<file path="src/rtl/shiftreg_seq_if.sv">
// Upstream word handshake and downstream shift-register control bundle
// for shiftreg_seq. The slave modport is the sequencer's view of the bundle.
// The master modport is the view of whatever drives words in and watches the strobes.
interface shiftreg_seq_if #(
    parameter int WIDTH = 10
);
    logic [WIDTH-1:0] data_in;
    logic             valid_in;
    logic             ready_out;
    logic             pload_out;
    logic [WIDTH-1:0] pdata_out;
    logic             shift_out;
    logic             busy_out;
    logic             word_done_out;

    modport master (
        output data_in,
        output valid_in,
        input  ready_out,
        input  pload_out,
        input  pdata_out,
        input  shift_out,
        input  busy_out,
        input  word_done_out
    );

    modport slave (
        input  data_in,
        input  valid_in,
        output ready_out,
        output pload_out,
        output pdata_out,
        output shift_out,
        output busy_out,
        output word_done_out
    );
endinterface

</file>
<file path="src/rtl/shiftreg_seq.sv">
// shiftreg_seq: sequences parallel words into an external shift register.
// A one-entry holding buffer accepts a word from upstream. The FSM then
// issues one parallel-load strobe, followed by WIDTH shift strobes spaced
// DIV cycles apart. An optional idle gap of GAP bit periods follows each word.
// Every output is driven straight from a flop.
module shiftreg_seq #(
    parameter int WIDTH = 10,
    parameter int DIV   = 4,
    parameter int GAP   = 0
) (
    input  logic          clock_in,
    input  logic          reset_in,
    shiftreg_seq_if.slave bus
);

    localparam int DIV_W   = (DIV > 1) ? $clog2(DIV) : 1;
    localparam int BIT_W   = $clog2(WIDTH + 1);
    localparam int GAP_CYC = GAP * DIV;
    localparam int GAP_W   = (GAP_CYC > 1) ? $clog2(GAP_CYC) : 1;

    localparam logic [DIV_W-1:0] DIV_LAST = DIV_W'(DIV - 1);
    localparam logic [BIT_W-1:0] BIT_LAST = BIT_W'(WIDTH - 1);
    localparam logic [GAP_W-1:0] GAP_LAST = GAP_W'(GAP_CYC - 1);

    typedef enum logic [1:0] {
        ST_IDLE,
        ST_LOAD,
        ST_SHIFT,
        ST_GAP
    } state_t;

    state_t           state_q, state_d;
    logic             full_q, full_d;
    logic [WIDTH-1:0] hold_q, hold_d;
    logic             ready_q, ready_d;
    logic             pload_q, pload_d;
    logic [WIDTH-1:0] pdata_q, pdata_d;
    logic             shift_q, shift_d;
    logic             busy_q, busy_d;
    logic             done_q, done_d;
    logic [DIV_W-1:0] phase_q, phase_d;
    logic [BIT_W-1:0] bits_q, bits_d;
    logic [GAP_W-1:0] gap_q, gap_d;

    logic             accept;
    logic             word_avail;
    logic [WIDTH-1:0] next_word;
    logic             do_load;

    // A word taken at the same edge the FSM becomes free is forwarded
    // straight into LOAD, so the load strobe is not delayed by a cycle.
    assign accept     = bus.valid_in && ready_q;
    assign word_avail = full_q || accept;
    assign next_word  = full_q ? hold_q : bus.data_in;

    // Next-state, counter and registered-output decode for the sequencer.
    always_comb begin
        state_d = state_q;
        full_d  = full_q;
        hold_d  = hold_q;
        pdata_d = pdata_q;
        pload_d = 1'b0;
        shift_d = 1'b0;
        done_d  = 1'b0;
        phase_d = phase_q;
        bits_d  = bits_q;
        gap_d   = gap_q;
        do_load = 1'b0;

        if (accept) begin
            full_d = 1'b1;
            hold_d = bus.data_in;
        end

        if (state_q == ST_LOAD) begin
            full_d = 1'b0;
        end

        case (state_q)
            ST_IDLE: begin
                do_load = word_avail;
            end

            ST_LOAD, ST_SHIFT: begin
                if (state_q == ST_SHIFT && done_q) begin
                    if (GAP > 0) begin
                        state_d = ST_GAP;
                        gap_d   = GAP_LAST;
                    end else if (word_avail) begin
                        do_load = 1'b1;
                    end else begin
                        state_d = ST_IDLE;
                    end
                end else begin
                    state_d = ST_SHIFT;
                    if (phase_q == DIV_LAST) begin
                        phase_d = '0;
                        shift_d = 1'b1;
                        bits_d  = bits_q + BIT_W'(1);
                        done_d  = (bits_q == BIT_LAST);
                    end else begin
                        phase_d = phase_q + DIV_W'(1);
                    end
                end
            end

            ST_GAP: begin
                if (gap_q == '0) begin
                    if (word_avail) begin
                        do_load = 1'b1;
                    end else begin
                        state_d = ST_IDLE;
                    end
                end else begin
                    gap_d = gap_q - GAP_W'(1);
                end
            end

            default: begin
                state_d = ST_IDLE;
            end
        endcase

        if (do_load) begin
            state_d = ST_LOAD;
            pload_d = 1'b1;
            pdata_d = next_word;
            phase_d = '0;
            bits_d  = '0;
        end

        busy_d  = (state_d != ST_IDLE);
        ready_d = !full_d;
    end

    // State, buffer, counters and outputs; reset drops any word in flight.
    always_ff @(posedge clock_in) begin
        if (reset_in) begin
            state_q <= ST_IDLE;
            full_q  <= 1'b0;
            hold_q  <= '0;
            ready_q <= 1'b0;
            pload_q <= 1'b0;
            pdata_q <= '0;
            shift_q <= 1'b0;
            busy_q  <= 1'b0;
            done_q  <= 1'b0;
            phase_q <= '0;
            bits_q  <= '0;
            gap_q   <= '0;
        end else begin
            state_q <= state_d;
            full_q  <= full_d;
            hold_q  <= hold_d;
            ready_q <= ready_d;
            pload_q <= pload_d;
            pdata_q <= pdata_d;
            shift_q <= shift_d;
            busy_q  <= busy_d;
            done_q  <= done_d;
            phase_q <= phase_d;
            bits_q  <= bits_d;
            gap_q   <= gap_d;
        end
    end

    assign bus.ready_out     = ready_q;
    assign bus.pload_out     = pload_q;
    assign bus.pdata_out     = pdata_q;
    assign bus.shift_out     = shift_q;
    assign bus.busy_out      = busy_q;
    assign bus.word_done_out = done_q;

endmodule

</file>
<file path="src/flat_wrapper.sv">
// flat-port wrapper written by rule: the top's interface ports become plain ports
module shiftreg_seq_flat 
#(
    parameter int WIDTH = 10,
    parameter int DIV   = 4,
    parameter int GAP   = 0
)
  (clock_in, reset_in, bus_data_in, bus_valid_in, bus_ready_out, bus_pload_out, bus_pdata_out, bus_shift_out, bus_busy_out, bus_word_done_out);
  shiftreg_seq_if #(.WIDTH(WIDTH)) bus_i ();
  input  logic clock_in;
  input  logic reset_in;
  input wire logic [$bits(bus_i.data_in)-1:0] bus_data_in;
  input wire logic [$bits(bus_i.valid_in)-1:0] bus_valid_in;
  output wire logic [$bits(bus_i.ready_out)-1:0] bus_ready_out;
  output wire logic [$bits(bus_i.pload_out)-1:0] bus_pload_out;
  output wire logic [$bits(bus_i.pdata_out)-1:0] bus_pdata_out;
  output wire logic [$bits(bus_i.shift_out)-1:0] bus_shift_out;
  output wire logic [$bits(bus_i.busy_out)-1:0] bus_busy_out;
  output wire logic [$bits(bus_i.word_done_out)-1:0] bus_word_done_out;
  assign bus_i.data_in = bus_data_in;
  assign bus_i.valid_in = bus_valid_in;
  assign bus_ready_out = bus_i.ready_out;
  assign bus_pload_out = bus_i.pload_out;
  assign bus_pdata_out = bus_i.pdata_out;
  assign bus_shift_out = bus_i.shift_out;
  assign bus_busy_out = bus_i.busy_out;
  assign bus_word_done_out = bus_i.word_done_out;
  shiftreg_seq #(.WIDTH(WIDTH), .DIV(DIV), .GAP(GAP)) u_core (.clock_in(clock_in), .reset_in(reset_in), .bus(bus_i));
endmodule
</file>
<file path="config.mk">
export PLATFORM = asap7
export DESIGN_NAME = shiftreg_seq_flat
export DESIGN_NICKNAME = d
export VERILOG_FILES = /design/src/rtl/shiftreg_seq_if.sv /design/src/rtl/shiftreg_seq.sv /design/src/flat_wrapper.sv
export SDC_FILE = /design/constraint.sdc
export NUM_CORES = 1
export LEC_CHECK = 0
export BUFFER_PORTS_ARGS = -buffer_cell BUFx2_ASAP7_75t_R
export CAP_MARGIN = 15
export CORE_ASPECT_RATIO = 1.75
export CORE_UTILIZATION = 55
export CORNER = WC
export CTS_CLUSTER_SIZE = 28
export DETAILED_ROUTE_END_ITERATION = 8
export GPL_ROUTABILITY_DRIVEN = 0
export MAX_ROUTING_LAYER = M5
export PLACE_DENSITY = 0.79
export SETUP_SLACK_MARGIN = 50.0
export SYNTH_ARGS = -nofsm -noshare
export SYNTH_HDL_FRONTEND = slang
export SYNTH_SLANG_ARGS = --single-unit
export TNS_END_PERCENT = 10
</file>
<file path="constraint.sdc">
# times in ps, capacitances in fF
create_clock -name clock_in -period 380 [get_ports clock_in]
set_input_delay 76 -clock clock_in [delete_from_list [all_inputs] [get_ports clock_in]]
set_output_delay 76 -clock clock_in [all_outputs]
set_load 0.5 [all_outputs]
</file>
* Yosys cells after proc, flatten, opt, wreduce, memory -nomap -nowiden
Cells that the tools add are included.
** Word-level totals
- Register bits :: 35
- Logic and storage cells :: 51
- Input bits :: 13
- Output and inout bits :: 15
** Cells by class
- Reductions and logical operators :: 12
- Add/sub/neg operators :: 3
- Bitwise logic cells :: 3
- Muxes and demuxes :: 16
- Equal/unequal tests :: 5
** Operators by type and width (number)
- $mux W10 :: 1
- $mux W2 :: 5
- $mux W1 :: 8
- $eq A2 B2 Y1 const B :: 3
- $add A4 B1 Y4 const B :: 1
- $eq A4 B4 Y1 const B :: 1
- $pmux W2 S2 :: 1
- $reduce_or A2 Y1 :: 2
- $reduce_or A4 Y1 :: 1
- $not A1 Y1 :: 3
- $pmux W1 S3 :: 1
- $reduce_and A3 Y1 :: 1
- $reduce_or A3 Y1 :: 1
- $add A2 B1 Y2 const B :: 1
- $eq A2 B1 Y1 const B :: 1
- $logic_and A1 B1 Y1 :: 2
- $logic_not A2 Y1 :: 1
- $reduce_and A2 Y1 :: 1
- $reduce_bool A2 Y1 :: 1
- $logic_not A1 Y1 :: 1
- $logic_or A1 B1 Y1 :: 1
- $sub A1 B1 Y1 const B :: 1

* Logic depth before layout (Yosys ltp)
Gate-level depths: netlist (run 1).
- Depth after elaboration :: 7
- Gate-level depth with buffers :: 7
- Mapped depth without buffers :: 5

* Worst setup path before layout (run 1)
Ideal clock, no wire load.
- Path kind :: reg2reg
- Start :: register u_core.state_q[0]
- End :: register u_core.bits_q[1]
- Cell stages (with the launch flop) :: 7
- Slack :: 46.5 ps
- Buffers on the path :: 1
- Setup time :: 28.2 ps
- Clock period less this slack :: 333.5 ps
- Required time :: 351.8 ps
- Arrival :: 305.3 ps
- Cells stage by stage :: DFFHQNx1 INVx4 OR3x1 BUFx6f AO21x2 XOR2x2 AND2x2
** On the way
- Longest elaborated chain between the ends :: 5
- Elaborated cells on any way between the ends :: 11
** RTL lines
- start: declaration :: RTL line shiftreg_seq.sv:32 : state_t state_q, state_d;
- start signal: assignment :: RTL line shiftreg_seq.sv:152 : state_q <= state_d;
- $eq A2 B2 Y1 :: RTL line shiftreg_seq.sv:79, shiftreg_seq.sv:85
- $logic_and A1 B1 Y1 :: RTL line shiftreg_seq.sv:85 : if (state_q == ST_SHIFT && done_q) begin
- $mux W1 :: RTL line shiftreg_seq.sv:85
- $pmux W1 S3 :: RTL line shiftreg_seq.sv:79 : case (state_q)
- $reduce_or A2 Y1 (no line)
- end signal: assignment :: RTL line shiftreg_seq.sv:162 : bits_q <= bits_d;
- end: declaration :: RTL line shiftreg_seq.sv:42 : logic [BIT_W-1:0] bits_q, bits_d;
Several ways; a longest one is shown, not always the timed one.
A chain may end at the register's enable or synchronous reset.

* Final worst setup path (run 1)
Ends and elaborated chain as after synthesis.

==> results.toml, run 1 <==
[outcome]
status = "complete, no violations"

[logic_synthesis]
synthTopCellsByArea = "DFFHQNx1 45%, NAND2x1 9.9%, OAI22x1 6.9%"
synth_flop_cell = "DFFHQNx1"
synth_compound_area_frac = 0.222
async_flop_share = 0
ys_warn_count = 1
syn_avg_cell_area_um2 = 0.135
syn_inst = 157
synth_top_area_frac = 0.453
synthesis.nets = 170
synth_xor_area_frac = 0.0151
synthAdderAreaFrac = 0
synthSimpleGateAreaFrac = 0.188
synth_area_um2 = 21.2
synth_comb_area_leader = "compound AO/OA/AOI/OAI gates"
synth-seq-cells = 33
ys_seq_area_frac = 0.453
synthMostInstantiatedCell = "DFFHQNx1"
synthDistinctLibCells = 28
yosys-top-cells-count = "33 x DFFHQNx1, 24 x NAND2x1, 15 x BUFx2, 15 x INVx1"
synth_top_cell_by_area = "DFFHQNx1"

[worst_setup_path]
critPathMaxFanout = 7
endpoint_kind = "flip-flop"
cp_slowest_cell = "DFFHQNx1"
r2r_setup_slack_ps = 44
cp.arrival_ps = 397
critical_path.max_stage_delay_ps = 97
required_ps = 440
critPathKind = "flip-flop to flip-flop"
path_cells = "INVx4, OR3x2, AO21x2, XOR2x2, AND2x2"
startpoint_type = "flip-flop"

[power_and_ir_drop]
fin_total_pwr_mw = 0.182
ir_drop_mv = 2.80
p_leak_nw = 300
powerDensity_nw_per_um2 = 7260

[sta]
whs_ps = 30.5
setup_viol = 0
final-hold-violation-count = 0
skew_ps = 6.48
grt_setup_unrepaired = "true"
relSlewSlack = 0.624
fmax_ghz = 2.97
tightest_slew_ps = 120
fin_crit_ps = 336
drv_slew = 0
fin_crit_sh = 0.885
worst_slack_ps = 43.5
setup_tns_ps = 0

[final_layout]
instances_no_fill = 246
stdcell_area_um2 = 25.1
diodes = 0
fin_nets = 198
area_growth_syn_to_layout_pct = 18.1
final_core_util = 0.667
final_layout_size_suffix_gt1_frac = 0.457

[floorplanning]
fp.dieH_um = 10.2
core_um2 = 37.6
ios = 28
rows = 30
initial_core_util = 0.565
dieArea_um2 = 68.4
die_w_um = 6.70

[drt]
drtIter0Drc = 13
drc = 0
wl_um = 351
drt-vias-per-instance = 5.51
first_pass_iters = 2
postRouteAntennaNets = 0
wire_per_inst_um = 1.43
dr_total_vias = 1356

[placed_design]
port-buffer-count = 27
hpwl_um = 270
dp_slack_ps = 16.6
dpl_cell_area_um2 = 23.7
place_inst = 231

[global_routing]
grt_pass1_vias = 1392
grt_pass1_wl_um = 578
grt_overflow = 0
grt_max_degree = 14
grtUsageTotal = 0.0892

[clocking]
htreeDepth = 2
cts_buffers = 5
cts_max_path_buffers = 2
clk_pin_slew_ps = 47
insertion_delay_ps = 75
clock-sinks = 33
cts-root-buf = "BUFx2"
cts_tree = "built"

[min_path]
hold_class = "input port to flip-flop"

[run]
drv_cap = 0
worst paths after layout:
| kind | startpoint | end | cells past startpoint |
|---|---|---|---|
| hold reg to reg | u_core.bus.pdata_out[4] | u_core.bus.pdata_out[4] | 1 |
| hold / removal | reset_in | u_core.bus.busy_out | 2 |
| setup / recovery | u_core.state_q[0] | u_core.bits_q[1] | 5 |
| setup reg to reg | u_core.state_q[0] | u_core.bits_q[1] | 5 |
power breakdown:
part           internal, mW  total [mW]  switching [mW]
clock                0.0265      0.0524          0.0259
sequential           0.0899      0.0946         0.00460
combinational        0.0176      0.0351          0.0173
logic make-up after synthesis:
logic type / Yosys count
buf+inv: 38
flops: 33
xor+xnor: 2
compound gates: 40
simple gates: 44
cell type report:
cell class	instances	area, µm²
flip-flops and latches	33	9.62
repair buffers	39	2.87
inverters	19	0.919
well taps	60	1.75
multi-input cells	87	9.13
fillers	210	12.5
clock buffers	8	0.802
routing by layer:
layer  track usage  up-vias  wire [µm]
M3           0.159       53        195
M4          0.0344       20         30
M6               -        0          0
M1               -      565          -
M5          0.0280        0         13
M2           0.108      718        111
M7               -        -          0
placed cells by master (no fill, tap or decap), types with 2 or more instances in the layout:
cell type and n:
NOR2x1 2, BUFx3 2, OAI21x1 2, BUFx4f 2, OA21x2 10, DFFHQNx1 33
NAND2x1 24, INVx1 15, OR3x2 2, INVx2 3, XOR2x2 2, AOI21x1 2
BUFx2 42, AO21x1 4, OR3x1 2, OAI22x1 10, OA211x2 10, AND3x1 3
AND2x2 7
critical path: cells and delay by family, from the launching register on:
kind / cells / cell delay (ps)
buffers and inverters: 1 / 17
xor gates and xnor gates: 1 / 52
DFF: 1 / 97
and+or+nand+nor: 2 / 99
AOI/OAI and AO/OA: 1 / 55
registers in the layout (all words and copies together), names as in the netlist:
name                      cells
u_core.state_q                2
u_core.bus.pdata_out         10
u_core.hold_q                10
u_core.full_q                 1
u_core.bus.busy_out           1
u_core.bus.shift_out          1
u_core.bus.ready_out          1
u_core.bits_q                 4
u_core.phase_q                2
u_core.bus.word_done_out      1
timing repair:
item / 4_1_cts / 5_1_grt
endpoints found under the setup margin: 18 / 18
gates cloned: 1 / 0
setup buffers: 4 / 2
hold buffers: 0 / 0
pin swaps: 3 / 2
gates resized for setup: 1 / 0
Note: power is estimated with default switching activity, not from simulation.
==> run 2, diff against run 1 <==
--- a/config.mk
+++ b/config.mk
@@ -15,7 +15,6 @@
 export GPL_ROUTABILITY_DRIVEN = 0
 export MAX_ROUTING_LAYER = M5
 export PLACE_DENSITY = 0.79
-export SETUP_SLACK_MARGIN = 50.0
 export SYNTH_ARGS = -nofsm -noshare
 export SYNTH_HDL_FRONTEND = slang
 export SYNTH_SLANG_ARGS = --single-unit
==> results.toml, run 2 (synthesis results as in run 1) <==
[outcome]
status = "complete, no violations"

[floorplanning]
rows = 30
die_w_um = 6.70
dieArea_um2 = 68.4
initial_core_util = 0.565
ios = 28
core_um2 = 37.6
fp.dieH_um = 10.2

[final_layout]
diodes = 0
multi_input_area_um2 = 9.03
final_core_util = 0.642
nFillCells = 220
instances_no_fill = 236
final_common_cell = "BUFx2"
final_layout_size_suffix_gt1_frac = 0.426
mostFrequentLayoutCells = "36 x BUFx2, 33 x DFFHQNx1, 24 x NAND2x1, 15 x INVx1"
fin_nets = 189
regArea_um2 = 9.62
area_growth_syn_to_layout_pct = 13.7

[clocking]
htreeDepth = 2
cts_max_path_buffers = 2
cts_resized = 0
insertion_delay_ps = 75
cts-root-buf = "BUFx2"
clk_pin_slew_ps = 46
postCtsHoldBufs = 0
clock-sinks = 33
postCtsSetupBuffers = 0
cts_buffers = 5
cts_tree = "built"

[power_and_ir_drop]
internal_power_mw = 0.122
ir_drop_mv = 2.77
clkPwrFrac = 0.244
swShare = 0.272
power.switching_mw = 0.0457
fin_total_pwr_mw = 0.168
p_leak_nw = 282
power_frac_seq = 0.563
powerDensity_nw_per_um2 = 6960
comb_power_share = 0.193

[global_routing]
grt_pass1_vias = 1312
grtUsageTotal = 0.0852
grt_max_degree = 21
grt_overflow = 0
grt_pass1_wl_um = 554

[drt]
dr_total_vias = 1306
drc = 0
drt-vias-per-instance = 5.53
wire_per_inst_um = 1.42
postRouteAntennaNets = 0
m2_length_um = 114
drtIter0Drc = 48
wl_um = 334
dr_wl_m4_um = 22
first_pass_iters = 4
m3WireLength_um = 179

[sta]
fmax_ghz = 2.74
worst_slack_ps = 15.6
fin_crit_ps = 364
final-hold-violation-count = 0
relSlewSlack = 0.586
skew_ps = 7.27
fin_crit_sh = 0.959
setup_tns_ps = 0
drv_slew = 0
tightest_slew_ps = 133
grt_setup_unrepaired = "false"
setup_viol = 0

[worst_setup_path]
critPathKind = "flip-flop to flip-flop"
startpoint_type = "flip-flop"
required_ps = 429
critPathMaxFanout = 11
cp.arrival_ps = 413
endpoint_kind = "flip-flop"

[placed_design]
place_inst = 229
port-buffer-count = 27
dp_slack_ps = 21.9
hpwl_um = 257

[min_path]
hold_class = "input port to flip-flop"

[run]
drv_cap = 0
==> run 2: stage by stage <==
step	instance area [µm²]	hold slack, ps
3_5_place_dp	23.6	76.9
6_report	24.1	29.5
3_3_place_gp	23.6	76.5
5_1_grt	24.1	25.4
4_1_cts	24.1	29.9
2_1_floorplan	21.2	74.4
==> run 2: metal layers <==
metal  GRT usage  share of wire  up-vias
M7             -              0        -
M6             -              0        0
M5        0.0336          0.054        0
M4        0.0229          0.066       21
M3         0.144           0.54       55
M2         0.116           0.34      686
M1             -              -      544
==> run 2: power by group through the flow <==
stage,Combinational [mW],Sequential [mW],Clock (mW)
floorplan,0.0289,0.0976,0
global placement,0.0321,0.0980,0
detailed placement,0.0327,0.0981,0
CTS,0.0328,0.0947,0.0415
global route,0.0345,0.0950,0.0445
finish,0.0324,0.0947,0.0410
==> run 2: layout make-up <==
class / instances / area share
tap: 60 / 0.0725
clock buffer: 7 / 0.0229
sequential: 33 / 0.399
timing repair buffer: 31 / 0.0942
multi-input combinational: 86 / 0.374
inverter: 19 / 0.0380
==> run 2: worst paths after layout <==
path                                   to  depth (start not counted)  slack [ps]                     from
setup / recovery  u_core.bus.pdata_out[3]                          5          16        u_core.state_q[0]
hold reg to reg   u_core.bus.pdata_out[5]                          1          76  u_core.bus.pdata_out[5]
setup reg to reg  u_core.bus.pdata_out[3]                          5          16        u_core.state_q[0]
hold / removal        u_core.bus.busy_out                          2          30                 reset_in
==> run 2: critical path, stage by stage, from the launching register on <==
cell,delay [ps]
DFFHQNx1,98
INVx4,22
OR3x1,65
NAND2x2,26
OR3x2,93
OAI22x1,34
==> run 3, diff against run 2 <==
--- a/config.mk
+++ b/config.mk
@@ -14,7 +14,7 @@
 export DETAILED_ROUTE_END_ITERATION = 8
 export GPL_ROUTABILITY_DRIVEN = 0
 export MAX_ROUTING_LAYER = M5
-export PLACE_DENSITY = 0.79
+export PLACE_DENSITY = 0.82
 export SYNTH_ARGS = -nofsm -noshare
 export SYNTH_HDL_FRONTEND = slang
 export SYNTH_SLANG_ARGS = --single-unit
==> results.toml, run 3 (synthesis results as in run 1) <==
[floorplanning]
fp.dieH_um = 10.2
initial_core_util = 0.565
die_w_um = 6.70
dieArea_um2 = 68.4
rows = 30
ios = 28
core_um2 = 37.6

[clocking]
cts_buffers = 5
cts-root-buf = "BUFx2"
clock-sinks = 33
clk_pin_slew_ps = 45
cts_max_path_buffers = 2
insertion_delay_ps = 75
cts_tree = "built"
htreeDepth = 2

[worst_setup_path]
cp.arrival_ps = 397
startpoint_type = "flip-flop"
endpoint_kind = "flip-flop"
critPathMaxFanout = 11
required_ps = 429
critPathKind = "flip-flop to flip-flop"

[final_layout]
diodes = 0
fin_nets = 189
stdcell_area_um2 = 24.2
final_common_cell = "BUFx2"
mostFrequentLayoutCells = "36 x BUFx2, 33 x DFFHQNx1, 24 x NAND2x1, 15 x INVx1"
final_layout_size_suffix_gt1_frac = 0.432
final_core_util = 0.642
area_growth_syn_to_layout_pct = 13.7
nFillCells = 203

[drt]
drtIter0Drc = 63
drt-vias-per-instance = 5.54
wire_per_inst_um = 1.45
dr_total_vias = 1308
first_pass_iters = 2
wl_um = 342
drc = 0
postRouteAntennaNets = 0

[sta]
relSlewSlack = 0.580
setup_viol = 0
tightest_slew_ps = 134
fin_crit_ps = 348
drv_slew = 0
setup_tns_ps = 0
whs_ps = 31.7
fin_crit_sh = 0.917
grt_setup_unrepaired = "false"
skew_ps = 6.81
final-hold-violation-count = 0
fmax_ghz = 2.87

[power_and_ir_drop]
ir_drop_mv = 2.34
p_leak_nw = 282
powerDensity_nw_per_um2 = 6960
fin_total_pwr_mw = 0.168

[placed_design]
hpwl_um = 265
port-buffer-count = 27
dpl_cell_area_um2 = 23.6

[global_routing]
grt_pass1_wl_um = 572
grtUsageTotal = 0.0868
grt_pass1_vias = 1400
grt_max_degree = 21
grt_overflow = 0

[outcome]
status = "complete, no violations"

[run]
drv_cap = 0

[min_path]
hold_class = "input port to flip-flop"
[run 3: cell types whose count changed in the layout (fill, tap and decap cells not counted)]
cell   change
OR3x1      -1
OR3x2      +1
[run 3: metal layers]
| layer | GRT usage | vias to the layer above | wire length, µm |
|---|---|---|---|
| M1 | - | 544 | - |
| M2 | 0.106 | 691 | 106 |
| M3 | 0.159 | 48 | 194 |
| M4 | 0.0280 | 25 | 24 |
| M5 | 0.0268 | 0 | 16 |
| M6 | - | 0 | 0 |
| M7 | - | - | 0 |
[run 3: worst paths after layout]
kind | startpoint | endpoint | slack (ps) | depth (start not counted)
setup / recovery | u_core.state_q[1] | u_core.bus.pdata_out[5] | 32 | 4
hold / removal | reset_in | u_core.bus.busy_out | 32 | 2
setup reg to reg | u_core.state_q[1] | u_core.bus.pdata_out[5] | 32 | 4
hold reg to reg | u_core.bus.pdata_out[4] | u_core.bus.pdata_out[4] | 76 | 1
[run 3: area by class of cell]
class	instances	area, µm²	share of cell area
flip-flops and latches	33	9.62	0.398
multi-input cells	86	9.04	0.374
repair buffers	31	2.27	0.0941
well taps	60	1.75	0.0724
inverters	19	0.919	0.0380
clock buffers	7	0.554	0.0229
[run 3: through the flow]
step	instances	setup WS [ps]
floorplan	157	46.5
detailed placement	229	19.8
finish	236	31.6
global route	236	19.1
CTS	236	10.4
global placement	229	29.3
[run 3: critical path, stage by stage, from the launching register on]
cell and delay, ps:
DFFHQNx1 105, NAND2x1 62, NAND2x2 25, OR3x2 91, OAI22x1 36
[run 3: repair_timing]
action                                  in CTS  in global routing
resized for setup                            0                  1
setup buffers                                0                  0
endpoints found under the setup margin       0                  9
hold endpoints to repair                     0                  0
hold buffers                                 0                  0
[run 3: where the power goes]
part	internal, mW	total [mW]	switching (mW)
registers	0.0900	0.0948	0.00470
clock network	0.0162	0.0407	0.0245
logic	0.0160	0.0326	0.0164
